This design was run with modified .lib files in place of the original ASAP7 PDK's. Gate delays, capacitances and power were changed (see the excerpt below), so these are not the results of the original ASAP7. The PDK's .lef, .gds and wire RC files are unchanged.

**src/rtl/mem_port_arbiter.sv**
```systemverilog
// rtl/mem_port_arbiter.sv - round-robin IF/D arbiter sequencing a single-port 64x32 word memory
module mem_port_arbiter #(
  parameter int AW      = 6,
  parameter int DW      = 32,
  parameter int TIMEOUT = 15
) (
  input  logic          clk,
  input  logic          rst_n,
  input  logic          if_req,
  input  logic [AW-1:0] if_addr,
  output logic          if_ack,
  output logic [DW-1:0] if_rdata,
  input  logic          d_req,
  input  logic          d_we,
  input  logic [AW-1:0] d_addr,
  input  logic [DW-1:0] d_wdata,
  output logic          d_ack,
  output logic [DW-1:0] d_rdata,
  output logic [AW:0]   mem_addr,
  output logic [DW-1:0] mem_din,
  input  logic [DW-1:0] mem_dout,
  input  logic          mem_mfc,
  output logic          busy,
  output logic          timeout_err
);

  localparam int CW = (TIMEOUT > 1) ? $clog2(TIMEOUT) : 1;

  typedef enum logic [1:0] {IDLE, ISSUE, WAIT, RESP} state_t;

  state_t          state_q, state_d;
  logic            gnt_d_q, gnt_d_d;
  logic            last_d_q, last_d_d;
  logic [AW-1:0]   addr_q, addr_d;
  logic            we_q, we_d;
  logic [DW-1:0]   wdata_q, wdata_d;
  logic [CW-1:0]   cnt_q, cnt_d;
  logic [DW-1:0]   if_rdata_q, if_rdata_d;
  logic [DW-1:0]   d_rdata_q, d_rdata_d;
  logic            terr_q, terr_d;
  logic            pick_d;

  always_ff @(posedge clk or negedge rst_n) begin
    if (!rst_n) begin
      state_q    <= IDLE;
      gnt_d_q    <= 1'b0;
      last_d_q   <= 1'b1;
      addr_q     <= '0;
      we_q       <= 1'b0;
      wdata_q    <= '0;
      cnt_q      <= '0;
      if_rdata_q <= '0;
      d_rdata_q  <= '0;
      terr_q     <= 1'b0;
    end else begin
      state_q    <= state_d;
      gnt_d_q    <= gnt_d_d;
      last_d_q   <= last_d_d;
      addr_q     <= addr_d;
      we_q       <= we_d;
      wdata_q    <= wdata_d;
      cnt_q      <= cnt_d;
      if_rdata_q <= if_rdata_d;
      d_rdata_q  <= d_rdata_d;
      terr_q     <= terr_d;
    end
  end

  always_comb begin
    state_d    = state_q;
    gnt_d_d    = gnt_d_q;
    last_d_d   = last_d_q;
    addr_d     = addr_q;
    we_d       = we_q;
    wdata_d    = wdata_q;
    cnt_d      = cnt_q;
    if_rdata_d = if_rdata_q;
    d_rdata_d  = d_rdata_q;
    terr_d     = terr_q;
    pick_d     = 1'b0;
    case (state_q)
      IDLE: begin
        if (if_req || d_req) begin
          // On a tie the port that did not win last time gets the grant.
          pick_d  = d_req && (!if_req || !last_d_q);
          gnt_d_d = pick_d;
          addr_d  = pick_d ? d_addr : if_addr;
          we_d    = pick_d & d_we;
          wdata_d = pick_d ? d_wdata : '0;
          state_d = ISSUE;
        end
      end
      ISSUE: begin
        cnt_d   = '0;
        state_d = WAIT;
      end
      WAIT: begin
        if (mem_mfc) begin
          if (!we_q) begin
            if (gnt_d_q) d_rdata_d = mem_dout;
            else         if_rdata_d = mem_dout;
          end
          state_d = RESP;
        end else if (cnt_q == CW'(TIMEOUT - 1)) begin
          terr_d = 1'b1;
          if (!we_q) begin
            if (gnt_d_q) d_rdata_d = '0;
            else         if_rdata_d = '0;
          end
          state_d = RESP;
        end else begin
          cnt_d = cnt_q + CW'(1);
        end
      end
      RESP: begin
        last_d_d = gnt_d_q;
        state_d  = IDLE;
      end
      default: state_d = IDLE;
    endcase
  end

  // The write bit is only ever set in ISSUE, so each write strobes exactly once.
  always_comb begin
    mem_addr = '0;
    case (state_q)
      ISSUE:   mem_addr = {we_q, addr_q};
      WAIT:    mem_addr = {1'b0, addr_q};
      default: mem_addr = '0;
    endcase
  end

  assign mem_din     = wdata_q;
  assign if_ack      = (state_q == RESP) && !gnt_d_q;
  assign d_ack       = (state_q == RESP) && gnt_d_q;
  assign if_rdata    = if_rdata_q;
  assign d_rdata     = d_rdata_q;
  assign busy        = (state_q != IDLE);
  assign timeout_err = terr_q;

endmodule
```
**config.mk**
```make
export PLATFORM = asap7
export DESIGN_NAME = mem_port_arbiter
export DESIGN_NICKNAME = d
export VERILOG_FILES = /design/src/rtl/mem_port_arbiter.sv
export SDC_FILE = /design/constraint.sdc
export NUM_CORES = 1
export LEC_CHECK = 0
export ABC_CLOCK_PERIOD_IN_PS = 303
export BUFFER_PORTS_ARGS = -buffer_cell BUFx2_ASAP7_75t_R
export CAP_MARGIN = 30
export CELL_PAD_IN_SITES_DETAIL_PLACEMENT = 0
export CELL_PAD_IN_SITES_GLOBAL_PLACEMENT = 1
export CORE_AREA = 0.8 0.8 13.9 14.1
export CORNER = TC
export DETAILED_ROUTE_END_ITERATION = 16
export DIE_AREA = 0 0 14.7 14.9
export PLACE_DENSITY = 0.84
export SLEW_MARGIN = 20
export SYNTH_ARGS = -nofsm -noshare
export SYNTH_HDL_FRONTEND = slang
export SYNTH_SLANG_ARGS = --single-unit
export TC_NLDM_LIB_FILES = /design/modified/asap7sc7p5t_AO_RVT_TT_nldm_211120.lib /design/modified/asap7sc7p5t_INVBUF_RVT_TT_nldm_220122.lib /design/modified/asap7sc7p5t_OA_RVT_TT_nldm_211120.lib /design/modified/asap7sc7p5t_SIMPLE_RVT_TT_nldm_211120.lib /design/modified/asap7sc7p5t_SEQ_RVT_TT_nldm_220123.lib
```
**constraint.sdc**
```tcl
# times in ps, capacitances in fF
create_clock -name clk -period 303 [get_ports clk]
set_input_delay 45.45 -clock clk [delete_from_list [all_inputs] [get_ports clk]]
set_output_delay 45.45 -clock clk [all_outputs]
set_load 0.5 [all_outputs]
```
**asap7_excerpts/config.mk**
```make
# Some lines of asap7/config.mk
# The design's config.mk overrides what is set with ?=.
export DONT_USE_CELLS          = *x1p*_ASAP7* *xp*_ASAP7*
export DONT_USE_CELLS          += SDF* ICG*
export IO_PLACER_H             ?= M4
export IO_PLACER_V             ?= M5
export MIN_ROUTING_LAYER       ?= M2
export MIN_CLK_ROUTING_LAYER   ?= M4
export MAX_ROUTING_LAYER       ?= M7
```
**asap7_excerpts/tech.lef**
```lef
# Some lines of asap7/lef/asap7_tech_1x_201209.lef
LAYER M2
  TYPE ROUTING ;
  DIRECTION HORIZONTAL ;
  WIDTH 0.018 ;
  PITCH 0.045 0.036 ;
END M2
LAYER M3
  TYPE ROUTING ;
  DIRECTION VERTICAL ;
  PITCH 0.036 ;
  WIDTH 0.018 ;
END M3
LAYER M4
  TYPE ROUTING ;
  DIRECTION HORIZONTAL ;
  PITCH 0.048 ;
  WIDTH 0.024 ;
END M4
LAYER M5
  TYPE ROUTING ;
  DIRECTION VERTICAL ;
  PITCH 0.048 ;
  WIDTH 0.024 ;
END M5
LAYER M6
  TYPE ROUTING ;
  DIRECTION HORIZONTAL ;
  PITCH 0.064 ;
  WIDTH 0.032 ;
END M6
LAYER M7
  TYPE ROUTING ;
  DIRECTION VERTICAL ;
  PITCH 0.064 ;
  WIDTH 0.032 ;
  TYPE ROUTING ;
  DIRECTION VERTICAL ;
END M7
# Some lines of asap7/lef/asap7sc7p5t_28_R_1x_220121a.lef
SITE asap7sc7p5t
  CLASS CORE ;
  SIZE 0.054 BY 0.270 ;
END asap7sc7p5t
```
**asap7_excerpts/setRC.tcl**
```tcl
# Some lines of asap7/setRC.tcl
# Resistance in kohm and capacitance in fF, per um of wire. Final timing uses extracted values instead.
set_layer_rc -layer M2 -resistance 4.62311E-02 -capacitance 1.84542E-01
set_layer_rc -layer M3 -resistance 3.63251E-02 -capacitance 1.53955E-01
set_layer_rc -layer M4 -resistance 2.03083E-02 -capacitance 1.89434E-01
set_layer_rc -layer M5 -resistance 1.93005E-02 -capacitance 1.71593E-01
set_layer_rc -layer M6 -resistance 1.18619E-02 -capacitance 1.76146E-01
set_layer_rc -layer M7 -resistance 1.25311E-02 -capacitance 1.47030E-01
set_wire_rc -signal -resistance 3.23151E-02 -capacitance 1.73323E-01
set_wire_rc -clock -resistance 5.13971E-02 -capacitance 1.44549E-01
```
**asap7_excerpts/modified/cells.lib**
```liberty
/* modified .lib (not the original values) */
/* An excerpt, not the whole library; the values are the modified ones that the flow read. It holds,
   for a selection of cell families, the type with the most total area after synthesis of the first
   run. It also covers part of the worst setup path after synthesis of the first run. Some of that
   path's arcs have their delay table, with only the index points near the path's slews and loads.
   Of an arc's conditions, only those that set its delay on the path are kept. The other tables are
   samples, cut to their first index points. All files have the units and conditions of the first.
   Everything else is left out. */
/* /design/modified/asap7sc7p5t_AO_RVT_TT_nldm_211120.lib (modified) */
library (asap7sc7p5t_AO_RVT_TT_nldm_211120) {
  delay_model : table_lookup;
  capacitive_load_unit (1,ff);
  leakage_power_unit : "1pW";
  time_unit : "1ps";
  voltage_unit : "1V";
  nom_voltage : 0.7;
  lu_table_template (delay_template_7x7_x1) {
    variable_1 : input_net_transition;
    variable_2 : total_output_net_capacitance;
  }
  power_lut_template (power_template_7x7_x1) {
    variable_1 : input_transition_time;
    variable_2 : total_output_net_capacitance;
  }
  cell (AO21x2_ASAP7_75t_R) {
    area : 0.10206;
    leakage_power () {
      value : 308.001;
    }
    pin (Y) {
      direction : output;
      function : "(A1 * A2) + (B)";
      timing () {
        related_pin : "B";
        timing_sense : positive_unate;
        timing_type : combinational;
        when : "(!A1 * A2)";
        cell_rise (delay_template_7x7_x1) {
          index_1 ("10, 20, 40");
          index_2 ("1.44, 2.88");
          values ( \
            "9.77054, 11.6154", \
            "11.5879, 13.418", \
            "14.4324, 16.2468" \
          );
        }
      }
      internal_power () {
        related_pin : "B";
        when : "(!A1 * !A2)";
        rise_power (power_template_7x7_x1) {
          index_1 ("5, 10, 20");
          index_2 ("1.44, 2.88");
          values ( \
            "0.103088, 0.10822", \
            "0.10089, 0.105781", \
            "0.0972523, 0.100568" \
          );
        }
      }
    }
    pin (A1) {
      direction : input;
      capacitance : 0.595283;
      rise_capacitance : 0.595283;
      fall_capacitance : 0.58718;
    }
    pin (A2) {
      direction : input;
      capacitance : 0.611826;
      rise_capacitance : 0.611826;
      fall_capacitance : 0.611396;
    }
    pin (B) {
      direction : input;
      capacitance : 0.612517;
      rise_capacitance : 0.60477;
      fall_capacitance : 0.612517;
    }
  }
}
/* /design/modified/asap7sc7p5t_INVBUF_RVT_TT_nldm_220122.lib (modified) */
library (asap7sc7p5t_INVBUF_RVT_TT_nldm_211120) {
  lu_table_template (delay_template_7x7_x1) {
    variable_1 : input_net_transition;
    variable_2 : total_output_net_capacitance;
  }
  cell (BUFx6f_ASAP7_75t_R) {
    area : 0.1458;
    leakage_power () {
      value : 663.021;
    }
    pin (Y) {
      direction : output;
      function : "A";
      timing () {
        related_pin : "A";
        timing_sense : positive_unate;
        timing_type : combinational;
        cell_rise (delay_template_7x7_x1) {
          index_1 ("20, 40");
          index_2 ("2.88, 5.76, 11.52");
          values ( \
            "17.1612, 19.255, 22.9446", \
            "21.498, 23.6559, 27.386" \
          );
        }
      }
    }
    pin (A) {
      direction : input;
      capacitance : 1.14273;
      rise_capacitance : 1.14161;
      fall_capacitance : 1.14273;
    }
  }
  cell (INVx1_ASAP7_75t_R) {
    area : 0.04374;
    leakage_power () {
      value : 58.321;
    }
    pin (Y) {
      direction : output;
      function : "!A";
    }
    pin (A) {
      direction : input;
      capacitance : 0.855501;
      rise_capacitance : 0.855501;
      fall_capacitance : 0.855113;
    }
  }
  cell (INVx6_ASAP7_75t_R) {
    area : 0.11664;
    pin (Y) {
      direction : output;
      function : "!A";
      timing () {
        related_pin : "A";
        timing_sense : negative_unate;
        timing_type : combinational;
        cell_rise (delay_template_7x7_x1) {
          index_1 ("10, 20");
          index_2 ("5.76, 11.52");
          values ( \
            "7.4375, 10.4787", \
            "9.89851, 13.3974" \
          );
        }
      }
    }
    pin (A) {
      direction : input;
      capacitance : 4.80577;
      rise_capacitance : 4.80577;
      fall_capacitance : 4.80436;
    }
  }
}
/* /design/modified/asap7sc7p5t_OA_RVT_TT_nldm_211120.lib (modified) */
library (asap7sc7p5t_OA_RVT_TT_nldm_211120) {
  lu_table_template (delay_template_7x7_x1) {
    variable_1 : input_net_transition;
    variable_2 : total_output_net_capacitance;
  }
  cell (OA211x2_ASAP7_75t_R) {
    area : 0.11664;
    leakage_power () {
      value : 312.139;
    }
    pin (Y) {
      direction : output;
      function : "(A1 * B * C) + (A2 * B * C)";
      timing () {
        related_pin : "A1";
        timing_sense : positive_unate;
        timing_type : combinational;
        cell_rise (delay_template_7x7_x1) {
          index_1 ("5, 10");
          index_2 ("1.44, 2.88, 5.76");
          values ( \
            "16.411, 19.0227, 23.3833", \
            "17.29, 19.905, 24.2604" \
          );
        }
      }
    }
    pin (A1) {
      direction : input;
      capacitance : 0.53202;
      rise_capacitance : 0.526604;
      fall_capacitance : 0.53202;
    }
    pin (A2) {
      direction : input;
      capacitance : 0.56343;
      rise_capacitance : 0.56315;
      fall_capacitance : 0.56343;
    }
    pin (B) {
      direction : input;
      capacitance : 0.429255;
      rise_capacitance : 0.429255;
      fall_capacitance : 0.422428;
    }
    pin (C) {
      direction : input;
      capacitance : 0.440855;
      rise_capacitance : 0.440855;
      fall_capacitance : 0.431483;
    }
  }
}
/* /design/modified/asap7sc7p5t_SIMPLE_RVT_TT_nldm_211120.lib (modified) */
library (asap7sc7p5t_SIMPLE_RVT_TT_nldm_211120) {
  lu_table_template (delay_template_7x7_x1) {
    variable_1 : input_net_transition;
    variable_2 : total_output_net_capacitance;
  }
  power_lut_template (power_template_7x7_x1) {
    variable_1 : input_transition_time;
    variable_2 : total_output_net_capacitance;
  }
  cell (AND3x1_ASAP7_75t_R) {
    area : 0.08748;
    leakage_power () {
      value : 194.467;
    }
    pin (Y) {
      direction : output;
      function : "(A * B * C)";
      timing () {
        related_pin : "C";
        timing_sense : positive_unate;
        timing_type : combinational;
        cell_rise (delay_template_7x7_x1) {
          index_1 ("5, 10, 20");
          index_2 ("0.72, 1.44");
          values ( \
            "22.6026, 26.2388", \
            "23.5559, 27.1859", \
            "25.2547, 28.8753" \
          );
        }
      }
      internal_power () {
        related_pin : "C";
        rise_power (power_template_7x7_x1) {
          index_1 ("5, 10");
          index_2 ("0.72, 1.44, 2.88");
          values ( \
            "0.0576899, 0.0602064, 0.0629112", \
            "0.0557928, 0.058194, 0.060915" \
          );
        }
      }
    }
    pin (A) {
      direction : input;
      capacitance : 0.613345;
      rise_capacitance : 0.612666;
      fall_capacitance : 0.613345;
    }
    pin (B) {
      direction : input;
      capacitance : 0.575136;
      rise_capacitance : 0.575136;
      fall_capacitance : 0.562745;
    }
    pin (C) {
      direction : input;
      capacitance : 0.574382;
      rise_capacitance : 0.574382;
      fall_capacitance : 0.560848;
    }
  }
  cell (NAND2x1_ASAP7_75t_R) {
    area : 0.08748;
    leakage_power () {
      value : 194.332;
    }
    pin (Y) {
      direction : output;
      function : "(!A) + (!B)";
      timing () {
        related_pin : "A";
        timing_sense : negative_unate;
        timing_type : combinational;
        cell_rise (delay_template_7x7_x1) {
          index_1 ("5, 10");
          index_2 ("0.72, 1.44");
          values ( \
            "6.74512, 8.67185", \
            "7.86013, 9.8501" \
          );
        }
      }
    }
    pin (A) {
      direction : input;
      capacitance : 1.0991;
      rise_capacitance : 1.0991;
      fall_capacitance : 1.05891;
    }
    pin (B) {
      direction : input;
      capacitance : 1.09927;
      rise_capacitance : 1.09762;
      fall_capacitance : 1.09927;
    }
  }
  cell (NOR2x1_ASAP7_75t_R) {
    area : 0.08748;
    leakage_power () {
      value : 169.87;
    }
    pin (Y) {
      direction : output;
      function : "(!A * !B)";
      timing () {
        related_pin : "A";
        timing_sense : negative_unate;
        timing_type : combinational;
        cell_rise (delay_template_7x7_x1) {
          index_1 ("5, 10, 20");
          index_2 ("0.72, 1.44, 2.88");
          values ( \
            "7.69181, 10.017, 14.5977", \
            "8.93795, 11.2815, 15.886", \
            "10.9165, 13.5242, 18.1535" \
          );
        }
      }
    }
    pin (A) {
      direction : input;
      capacitance : 0.901224;
      rise_capacitance : 0.867369;
      fall_capacitance : 0.901224;
    }
    pin (B) {
      direction : input;
      capacitance : 0.915462;
      rise_capacitance : 0.915462;
      fall_capacitance : 0.913239;
    }
  }
  cell (OR3x1_ASAP7_75t_R) {
    area : 0.08748;
    leakage_power () {
      value : 114.592;
    }
    pin (Y) {
      direction : output;
      function : "(A) + (B) + (C)";
      timing () {
        related_pin : "A";
        timing_sense : positive_unate;
        timing_type : combinational;
        cell_rise (delay_template_7x7_x1) {
          index_1 ("5, 10");
          index_2 ("0.72, 1.44");
          values ( \
            "11.7081, 14.4012", \
            "13.1828, 15.8707" \
          );
        }
      }
    }
    pin (A) {
      direction : input;
      capacitance : 0.66249;
      rise_capacitance : 0.66249;
      fall_capacitance : 0.660141;
    }
    pin (B) {
      direction : input;
      capacitance : 0.619429;
      rise_capacitance : 0.606752;
      fall_capacitance : 0.619429;
    }
    pin (C) {
      direction : input;
      capacitance : 0.61975;
      rise_capacitance : 0.60589;
      fall_capacitance : 0.61975;
    }
  }
  cell (TIEHIx1_ASAP7_75t_R) {
    area : 0.04374;
    leakage_power () {
      value : 1.01713;
    }
    pin (H) {
      direction : output;
      function : "1";
    }
  }
}
/* /design/modified/asap7sc7p5t_SEQ_RVT_TT_nldm_220123.lib (modified) */
library (asap7sc7p5t_SEQ_RVT_TT_nldm_220123) {
  lu_table_template (delay_template_7x7) {
    variable_1 : input_net_transition;
    variable_2 : total_output_net_capacitance;
  }
  power_lut_template (passive_power_template_7x1) {
    variable_1 : input_transition_time;
  }
  cell (DFFASRHQNx1_ASAP7_75t_R) {
    area : 0.37908;
    leakage_power () {
      value : 300.097;
    }
    pin (QN) {
      direction : output;
      function : "IQN";
      timing () {
        related_pin : "CLK";
        timing_sense : non_unate;
        timing_type : rising_edge;
        cell_fall (delay_template_7x7) {
          index_1 ("5, 10");
          index_2 ("1.44, 2.88");
          values ( \
            "48.2504, 55.7894", \
            "49.6821, 57.2247" \
          );
        }
      }
    }
    pin (CLK) {
      direction : input;
      capacitance : 0.425867;
      rise_capacitance : 0.425867;
      fall_capacitance : 0.424208;
      internal_power () {
        when : "(!D * !RESETN * !SETN * !QN)";
        rise_power (passive_power_template_7x1) {
          index_1 ("5, 10");
          values ( \
            "0.18157, 0.179593" \
          );
        }
      }
    }
    pin (D) {
      direction : input;
      capacitance : 0.516745;
      rise_capacitance : 0.516745;
      fall_capacitance : 0.514055;
    }
    pin (RESETN) {
      direction : input;
      capacitance : 0.680607;
      rise_capacitance : 0.680607;
      fall_capacitance : 0.678338;
    }
    pin (SETN) {
      direction : input;
      capacitance : 0.993094;
      rise_capacitance : 0.991061;
      fall_capacitance : 0.993094;
    }
    ff (IQN,IQNN) {
      clear : "!SETN";
      clocked_on : "CLK";
      next_state : "!D";
      preset : "!RESETN";
    }
  }
}
```
Results with the modified .lib:
[Word-level counts from Yosys, hierarchy flattened]
Cells that the tools add are included.
Cells by class
  add/subtract/negate cells: 1
  equality and inequality tests: 8
  multiplexer cells: 22
  bitwise gates (word level): 4
  reductions and logical operators: 18
Operators with widths (number)
  32-bit two-way mux: 13
  7-bit one-hot mux with 2 select lines: 1
  4-bit two-way mux: 2
  2-bit one-hot mux with 4 select lines: 1
  4-bit one-hot mux with 2 select lines: 1
  4-bit AND reduction: 2
  2-bit two-way mux: 3
  6-bit two-way mux: 1
  2-bit inequality test (second input constant): 3
  3-bit AND reduction: 2
  2-bit nonzero test: 3
  4-bit by 1-bit adder with 4-bit output (second input constant): 1
  2-bit == test (second input constant): 2
  4-bit == test (second input constant): 1
  2-bit AND reduction: 2
  1-bit logical AND: 3
  1-bit logical NOT: 3
  3-bit inequality test (second input constant): 1
  1-bit inverter: 3
  2-bit by 1-bit == test with 1-bit output (second input constant): 1
  2-bit logical NOT: 1
  1-bit logical OR: 2
  1-bit AND: 1
Storage, ports and cells
  flip-flop bits (word level): 112
  input port bits: 82
  output and inout port bits: 107
  word-level logic and storage cells: 63

[Logic depth before layout (Yosys ltp)]
Gate-level depths: netlist of the first run.
  word-level depth: 4
  depth in mapped cells: 6
  mapped depth without buffers: 4

[Least setup slack after synthesis of the first run]
No wires, ideal clock.
  path type: reg-to-reg
  start point: register state_q[1]
  end point: register d_rdata_q[10], in the netlist d_rdata[10]
  setup time: 15.0 ps
  arrival: 179.1 ps
  required time: 288.0 ps
  setup slack: 108.9 ps
  cell stages (with the launch flop): 7
  path buffers: 2
  clock period less this slack: 194.1 ps
  cells stage by stage: DFFASRHQNx1 BUFx12f INVx6 AND4x2 BUFx6f AND3x1 AO21x2
On the way
  word-level cells in the longest chain between the ends: 2
RTL lines
  start: declaration: RTL line 31  | state_t state_q, state_d;
  start signal: assignment: RTL line 56  | state_q <= state_d;
  2-bit == test: RTL line 81  | case (state_q)
  4-bit AND reduction (no line)
  end signal: assignment: RTL line 64  | d_rdata_q <= d_rdata_d;
  end: declaration: RTL line 39  | logic [DW-1:0] d_rdata_q, d_rdata_d;
Every way passes these cells.
A chain may end at the register's enable or synchronous reset.

[Worst setup path after layout of the first run]
  start point: register state_q[1]
  end point: output port mem_addr[4]
On the way
  word-level cells in the longest chain between the ends: 2
  elaborated cells on any way between the ends: 3
  those cells by class: 2 x eq/ne; 1 x mux
RTL lines
  2-bit == test / 2-bit by 1-bit == test with 1-bit output (equally long branches): RTL line 126  | case (state_q)
  7-bit one-hot mux with 2 select lines *: RTL line 126
  end: declaration: RTL line 19  | output logic [AW:0] mem_addr,
Mark *: on every way between the ends. The rest lies on a longest branch, timed or not.

[Use of the excerpt's cells after synthesis of the first run]
Cells by type
  DFFASRHQNx1: number 112, area 42.457 um2
  AO21x2: number 60, area 6.124 um2
  AND3x1: number 68, area 5.949 um2
  INVx1: number 108, area 4.724 um2
  BUFx6f: number 17, area 2.479 um2
  NAND2x1: number 12, area 1.050 um2
  NOR2x1: number 10, area 0.875 um2
  OR3x1: number 3, area 0.262 um2
  OA211x2: number 2, area 0.233 um2
  INVx6: number 1, area 0.117 um2
  TIEHIx1: number 1, area 0.044 um2
  types not in the excerpt (18): number 87, area 9.842 um2
  total: number 481, area 74.154 um2

[Cell delays on the worst setup path before layout of the first run]
No wires, ideal clock.
Launch
  path type: reg-to-reg
  launch clock arrival: 0.0 ps
Arc by arc
  DFFASRHQNx1: pins CLK->QN, transitions rise->fall, input transition 0.0 ps, load capacitance 2.22 fF, cell delay 50.9 ps
  BUFx12f: pins A->Y, transitions fall->fall, input transition 27.7 ps, load capacitance 10.35 fF, cell delay 22.5 ps
  INVx6: pins A->Y, transitions fall->rise, input transition 10.4 ps, load capacitance 4.64 fF, cell delay 6.9 ps
  AND4x2: pins A->Y, transitions rise->rise, input transition 7.6 ps, load capacitance 5.67 fF, cell delay 44.1 ps
  BUFx6f: pins A->Y, transitions rise->rise, input transition 34.4 ps, load capacitance 5.74 fF, cell delay 22.4 ps
  AND3x1: pins C->Y, transitions rise->rise, input transition 11.7 ps, load capacitance 0.60 fF, cell delay 23.3 ps
  AO21x2: pins B->Y, transitions rise->rise, input transition 11.8 ps, load capacitance 0.52 fF, cell delay 8.9 ps
End of the path
  arrival: 179.1 ps
  required time: 288.0 ps
  setup slack: 108.9 ps

Results with the modified .lib:
==> results of run 1 <==
## sequential cells by signal, indices dropped and copies added (netlist names)
signal and count:
d_rdata 32, if_rdata 32, mem_din 32, addr_q 6
cnt_q 4, state_q 2, gnt_d_q 1, last_d_q 1
timeout_err 1, we_q 1
## synth_stat cells
| cell type | count |
|---|---|
| OR4x1 | 2 |
| BUFx6f | 17 |
| BUFx3 | 2 |
| OR2x4 | 1 |
| AND2x2 | 3 |
| OR3x1 | 3 |
| NOR3x1 | 1 |
| AND4x2 | 2 |
| NAND2x1 | 12 |
| AND2x4 | 1 |
| AOI21x1 | 8 |
| DFFASRHQNx1 | 112 |
| OA21x2 | 2 |
| AO32x1 | 35 |
| INVx6 | 1 |
| OAI21x1 | 2 |
| BUFx2 | 12 |
| AO221x1 | 1 |
| OA211x2 | 2 |
| NOR2x1 | 10 |
| AO21x1 | 6 |
| TIEHIx1 | 1 |
| AOI22x1 | 6 |
| BUFx8 | 1 |
| INVx1 | 108 |
| AND3x1 | 68 |
| BUFx12f | 1 |
| AO31x2 | 1 |
| AO21x2 | 60 |
## logic make-up (layout without fill, tap and decap cells)
family,after synthesis,after routing,synth area share [%]
other cells,1,112,0.0590
simple gates,103,103,12.5
compound gates,123,123,18.3
flops,112,112,57.3
buf+inv,142,368,11.9
## power breakdown
part / switching (µW) / internal, µW
Combinational: 400 / 281
Sequential: 93.8 / 447
Clock: 145 / 71.1
## layer usage
metal / up-vias / GRT usage, % / part of all wire, %
M2: 3120 / 22.0 / 36
M6: 0 / 0 / 0
M5: 0 / 3.26 / 3.6
M3: 493 / 17.7 / 47
M7: - / 0 / 0
M1: 2139 / - / -
M4: 93 / 4.08 / 14
## layout make-up
type,instances,area share [%]
flip-flops and latches,112,43.4
multi-input cells,226,23.3
repair buffers,243,18.5
tie cells,112,5.00
inverters,109,4.94
well taps,98,2.92
clock buffers,11,1.59
clock inverters,5,0.387
## timing repair
| item | CTS | global route |
|---|---|---|
| hold endpoints to repair | 54 | 0 |
| endpoints found under the setup margin | 0 | 6 |
| hold buffers | 46 | 0 |
| setup buffers | 0 | 3 |
## worst max path at each step
stage                from            to  slack (ps)  cells past startpoint
5_1_grt        state_q[1]   mem_addr[1]           3                      5
2_1_floorplan  state_q[1]   d_rdata[10]         109                      6
6_report       state_q[1]   mem_addr[4]          15                      5
3_3_place_gp   state_q[1]  if_rdata[25]          65                      5
3_5_place_dp   state_q[1]   d_rdata[23]          62                      5
4_1_cts        state_q[0]   mem_addr[1]           4                      5
## per-stage QoR
| step | std cells | area [µm²] | power, µW | setup WS, ps | hold WS [ps] |
|---|---|---|---|---|---|
| after CTS | 913 | 97.6 | 1440 | 4.33 | 8.30 |
| after global placement | 851 | 92.3 | 1190 | 65.0 | 44.8 |
| after global routing | 916 | 97.9 | 1510 | 3.39 | 4.88 |
| after floorplan | 592 | 79.0 | 995 | 109 | 23.3 |
| final | 916 | 97.9 | 1440 | 14.5 | 8.06 |
| after detailed placement | 851 | 92.3 | 1200 | 61.9 | 45.3 |
==> metrics.csv, run 1 <==
metric;value;unit
fp.dieW;14.7;µm
r2r_start;state_q[1];
core-area;173;µm²
numPortBuffers;188;
fin_skew;4.15;ps
register_area;42.5;µm²
vias_per_cell;6.38;
grt_pass1_wl;2690;µm
m4WireLength;232;µm
power_density;14700;nW/µm²
crit_family;flip-flops;
grt.total_usage;9.48;%
slew_violations;0;
final_hold_viol_count;0;
dpl.hpwl;1190;µm
rsz0062_at_grt;false;
most-common-layout-cells;233 x BUFx2, 112 x DFFASRHQNx1, 112 x TIEHIx1, 109 x INVx1, 68 x AND3x1;
antennaDiodeCount;0;
die-area;219;µm²
nFillCells;964;
cpPeakStageDelay;90;ps
rows;49;
vias;5845;
initial_utilization;42.9;%
synthToLayoutAreaGrowth;32.1;%
clk_path_buf_depth;2;
wl_m2;605;µm
m3_length;797;µm
relSlewSlack;46.1;%
gp_congestion;0.563;
postSynthCellCount;481;
path_clk_slew;28;ps
wl_per_cell;1.85;µm
first_pass_iters;4;
io_pins;189;
outcome;finished clean;
post-route-util;56.6;%
wl;1700;µm
r2r_cells;5;
start_kind;register;
power.leakage;0.0948;µW
ys_seq_elements;112;
cts_made_buffers;9;
cp_slowest_cell;DFFASRHQNx1;
end_kind;output port;
mostFrequentLayoutCell;BUFx2;
reg2reg_slack;49;ps
drc;0;
synth.distinct_cells;29;
synth_area_leader_cell;DFFASRHQNx1;
drive_above_1_share;40.5;%
crit_fanout;9;
cts_tree;built;
synthTopCellsByArea;DFFASRHQNx1 57%, AO21x2 8.3%, AND3x1 8.0%;
clockRootBuffer;BUFx4;
clock_latency;57;ps
synth_warnings;1;
cts_resized;0;
grt_pass1_vias;5579;
period_needed;288;ps
drt_iter0_drc;150;
maxCapViolCount;0;
multi_input_area;22.8;µm²
setup_viol;0;
tightest_slew;173;ps
finalCritPeriodShare;95.2;%
r2r-end;d_rdata[26];
grt_max_degree;65;
synth_top_area_share;57.3;%
fmax;3470;MHz
fin_tns_setup;0;ps
numClockSinks;112;
drtAntennaViolNets;0;
path_class;register to output port;
vdd_ir_drop_max;3680;µV
worstPathCellList;INVx6, NAND2x1, AND2x2, NOR2x1, BUFx2;
die_y;14.9;µm
syn-cell-area;74.2;µm²
nets;895;
h-tree-depth;3;
cp.required;258;ps
path_buf_inv;2;
syn_avg_cell_area;0.154;µm²
yosysSeqAreaShare;57.3;%
grt-ovfl-total;0;
crit_arrival;243;ps
hold_path.class;input port to async pin;
Note: power is estimated with default switching activity, not from simulation.
==> run 2: changes to the inputs <==
--- a/config.mk
+++ b/config.mk
@@ -14,7 +14,7 @@
 export CORNER = TC
 export DETAILED_ROUTE_END_ITERATION = 16
 export DIE_AREA = 0 0 14.7 14.9
-export PLACE_DENSITY = 0.84
+export PLACE_DENSITY_LB_ADDON = 0.25
 export SLEW_MARGIN = 20
 export SYNTH_ARGS = -nofsm -noshare
 export SYNTH_HDL_FRONTEND = slang
Results with the modified .lib:
==> run 2 against run 1 <==
Clock skew fell by 0.42 ps. Combinational power fell by 1%. Highest routed layer unchanged. Clock power fell by 4%. Fmax rose by 0.58%. Critical endpoint is now mem_addr[2]. Die area did not move. Global-route usage barely moved. Routed wire length fell by 1.6%.
==> metrics.csv, run 2 (synthesized netlist as in run 1, its figures left out) <==
metric;value;unit
path_class;register to output port;
die-area;219;µm²
path_clk_slew;28;ps
rows;49;
wl_per_cell;1.82;µm
fp.dieW;14.7;µm
antennaDiodeCount;0;
numPortBuffers;188;
drc;0;
io_pins;189;
clock_latency;57;ps
finalCritPeriodShare;94.7;%
grt_pass1_wl;2690;µm
nets;897;
power.leakage;0.0947;µW
holdWs;9.22;ps
grt_pass1_vias;5829;
start_kind;register;
combinationalPowerShare;47.2;%
final_hold_viol_count;0;
maxCapViolCount;0;
drive_above_1_share;40.6;%
vdd_ir_drop_max;4460;µV
p_int;798;µW
drt_iter0_drc;163;
tightest_slew;175;ps
numClockSinks;112;
grt_max_degree;41;
switchingPower;623;µW
cp.required;258;ps
setup_viol;0;
vias;5858;
cts_made_buffers;9;
relSlewSlack;45.4;%
die_y;14.9;µm
period_needed;287;ps
fin_total_pwr;1420;µW
core-area;173;µm²
clk_path_buf_depth;2;
vias_per_cell;6.38;
grt.total_usage;9.45;%
drtAntennaViolNets;0;
fin_tns_setup;0;ps
most-common-layout-cells;235 x BUFx2, 112 x DFFASRHQNx1, 112 x TIEHIx1, 109 x INVx1, 68 x AND3x1;
post-route-util;56.6;%
slew_violations;0;
swShare;43.8;%
initial_utilization;42.9;%
seqPwrFrac;38.2;%
fin_skew;3.72;ps
rsz0062_at_grt;false;
outcome;finished clean;
clkPwrFrac;14.6;%
end_kind;output port;
fmax;3490;MHz
wl;1670;µm
hold_path.class;input port to async pin;
synthToLayoutAreaGrowth;32.1;%
power_density;14500;nW/µm²
h-tree-depth;3;
cts_tree;built;
crit_arrival;241;ps
dpl.hpwl;1170;µm
first_pass_iters;4;
mostFrequentLayoutCell;BUFx2;
crit_fanout;9;
grt-ovfl-total;0;
gp_congestion;0.600;
clockRootBuffer;BUFx4;
-- run 2: area by class of cell --
type                            count  area (µm²)
Timing Repair Buffer              245        18.2
Tap cell                           98        2.86
Tie cell                          112        4.90
Clock inverter                      3       0.175
Clock buffer                       13        1.71
Fill cell                         981        75.0
Multi-Input combinational cell    226        22.8
Inverter                          109        4.84
Sequential cell                   112        42.5
-- run 2: repair_timing --
| item | CTS | global route |
|---|---|---|
| endpoints found under the hold margin | 42 | 0 |
| hold buffers | 46 | 0 |
| setup buffers | 0 | 2 |
| setup endpoints to repair | 0 | 6 |
| resized for setup | 0 | 0 |
-- run 2: worst paths after layout --
check,end,slack (ps),depth (start not counted),from
setup reg to reg,addr_q[4],53,6,state_q[1]
min in group clk,if_rdata[12],11,3,mem_dout[12]
max in group asynchronous,d_rdata[26],204,3,rst_n
hold / removal,if_rdata[11],9,2,rst_n
hold reg to reg,timeout_err,44,1,timeout_err
setup / recovery,mem_addr[2],16,5,state_q[1]
-- run 2: critical path: stages, from the launching register on --
cell and delay, ps:
DFFASRHQNx1 89, INVx6 15, NAND2x1 14, AND2x2 34, NOR2x1 13, BUFx2 17
-- run 2: routing by layer --
layer | track usage [%] | up-vias | wire length [µm]
M1 | - | 2143 | -
M2 | 20.1 | 3167 | 600
M3 | 18.9 | 448 | 794
M4 | 3.91 | 100 | 198
M5 | 3.62 | 0 | 77
M6 | 0 | 0 | 0
M7 | 0 | - | 0
-- run 2: power by group through the flow --
stage | registers [µW] | clock network (µW) | logic (µW)
2_1_floorplan | 534 | 0 | 460
3_3_place_gp | 554 | 0 | 638
3_5_place_dp | 557 | 0 | 644
4_1_cts | 548 | 211 | 667
5_1_grt | 553 | 223 | 719
6_report | 543 | 208 | 671
-- run 2: per-stage QoR --
stage | area, µm² | setup WS [ps] | cells
finish | 97.9 | 16.2 | 918
global route | 97.9 | 4.13 | 918
CTS | 97.8 | 3.26 | 916
detailed placement | 92.5 | 60.6 | 854
global placement | 92.5 | 63.9 | 854
floorplan | 79.0 | 109 | 592
==> run 3: changes to the inputs <==
--- a/config.mk
+++ b/config.mk
@@ -6,7 +6,7 @@
 export NUM_CORES = 1
 export LEC_CHECK = 0
 export ABC_CLOCK_PERIOD_IN_PS = 303
-export BUFFER_PORTS_ARGS = -buffer_cell BUFx2_ASAP7_75t_R
+export BUFFER_PORTS_ARGS = -buffer_cell BUFx3_ASAP7_75t_R
 export CAP_MARGIN = 30
 export CELL_PAD_IN_SITES_DETAIL_PLACEMENT = 0
 export CELL_PAD_IN_SITES_GLOBAL_PLACEMENT = 1
Results with the modified .lib:
==> run 3 against run 2 <==
Largest power group unchanged. Clock power decreased by 9%. Highest routed layer unchanged. Via count fell by 1.4%. Setup slack got worse by 0.47 ps. Largest cell class unchanged. Utilization increased by 1.3 points. Die area stayed put. Routed wire length rose by 1.5%.
==> metrics.csv, run 3 (synthesized netlist as in run 1, its figures left out) <==
metric;value;unit
mostFrequentLayoutCell;BUFx3;
fin_tns_setup;0;ps
drc;0;
clock_latency;58;ps
clk_path_buf_depth;2;
synthToLayoutAreaGrowth;35.1;%
grt_max_degree;65;
rsz0062_at_grt;false;
final_hold_viol_count;0;
hold_path.class;input port to async pin;
grt-ovfl-total;0;
crit_start;state_q[1];
power_density;14500;nW/µm²
cts_made_buffers;9;
drive_above_1_share;40.5;%
fmax;3480;MHz
dpl.hpwl;1180;µm
gp_congestion;0.607;
cts_tree;built;
grt.total_usage;9.61;%
stdcell_area;100;µm²
grt_pass1_vias;5628;
pre_cts_ws;61.7;ps
cp.required;258;ps
fin_total_pwr;1460;µW
h-tree-depth;3;
fp.dieW;14.7;µm
finalCritPeriodShare;94.8;%
drt_iter0_drc;134;
vdd_ir_drop_max;4000;µV
cp_slowest_cell;DFFASRHQNx1;
numPortBuffers;188;
cpPeakStageDelay;90;ps
nets;895;
setup_slack;15.7;ps
post-route-util;58.0;%
vias;5778;
fin_skew;4.22;ps
setup_viol;0;
die_y;14.9;µm
wl_per_cell;1.85;µm
vias_per_cell;6.31;
numClockSinks;112;
drtAntennaViolNets;0;
period_needed;287;ps
start_kind;register;
most-common-layout-cells;195 x BUFx3, 112 x DFFASRHQNx1, 112 x TIEHIx1, 109 x INVx1, 68 x AND3x1;
clockRootBuffer;BUFx4;
initial_utilization;42.9;%
tightest_slew;170;ps
power.leakage;0.105;µW
first_pass_iters;4;
outcome;finished clean;
maxCapViolCount;0;
die-area;219;µm²
core-area;173;µm²
slew_violations;0;
worstPathCellList;INVx6, NAND2x1, AND2x2, NOR2x1, BUFx3;
io_pins;189;
path_clk_slew;27;ps
crit_fanout;9;
antennaDiodeCount;0;
r2r_start;state_q[1];
path_class;register to output port;
grt_pass1_wl;2700;µm
rows;49;
wl;1690;µm
relSlewSlack;46.8;%
cts_resized;0;
end_kind;output port;
crit_arrival;242;ps
place_area;95.1;µm²
## run 3: changes by cell type in the layout (fill, tap and decap cells not counted), sizes merged
cell  change
BUF       -5
INV       +3
## run 3: cell type report
class / count / area (µm²)
Fill cell: 960 / 72.7
Multi-Input combinational cell: 226 / 22.8
Tie cell: 112 / 4.90
Timing Repair Buffer: 243 / 20.8
Clock inverter: 6 / 0.394
Clock buffer: 10 / 1.12
Inverter: 109 / 4.84
Tap cell: 98 / 2.86
Sequential cell: 112 / 42.5
## run 3: what timing repair did
action,in CTS,in global routing
hold buffers,45,0
setup buffers,0,3
endpoints found under the setup margin,0,6
endpoints found under the hold margin,39,0
## run 3: final timing paths
path	endpoint	slack (ps)	cells after the start
hold / removal	cnt_q[1]	4	1
max in group asynchronous	mem_din[30]	227	2
min in group clk	gnt_d_q	5	3
hold reg to reg	timeout_err	44	1
setup reg to reg	addr_q[3]	53	6
setup / recovery	mem_addr[3]	16	5
## run 3: critical path, delay by kind of cell, from the launching register on
kind,cells,cell delay (ps)
flip-flops,1,90
AND/OR/NAND/NOR,3,60
buffers and inverters,2,31
## run 3: where the power goes
group	total (µW)	leakage, µW	switching (µW)	internal, µW
sequential	543	0.0192	95.2	447
combinational	724	0.0832	399	325
clock	190	0.00268	140	50.4
## run 3: per-layer routing
metal / vias to the layer above / track usage (%) / wire [µm]
M7: - / 0 / 0
M6: 0 / 0 / 0
M5: 0 / 3.41 / 71
M4: 96 / 4.61 / 220
M3: 444 / 18.6 / 817
M2: 3099 / 20.9 / 584
M1: 2139 / - / -
## run 3: through the flow
| step | hold WS [ps] | cells |
|---|---|---|
| final | 3.97 | 916 |
| after global routing | 0.808 | 916 |
| after CTS | 3.00 | 913 |
| after detailed placement | 45.2 | 852 |
| after global placement | 44.8 | 852 |
| after floorplan | 23.3 | 592 |
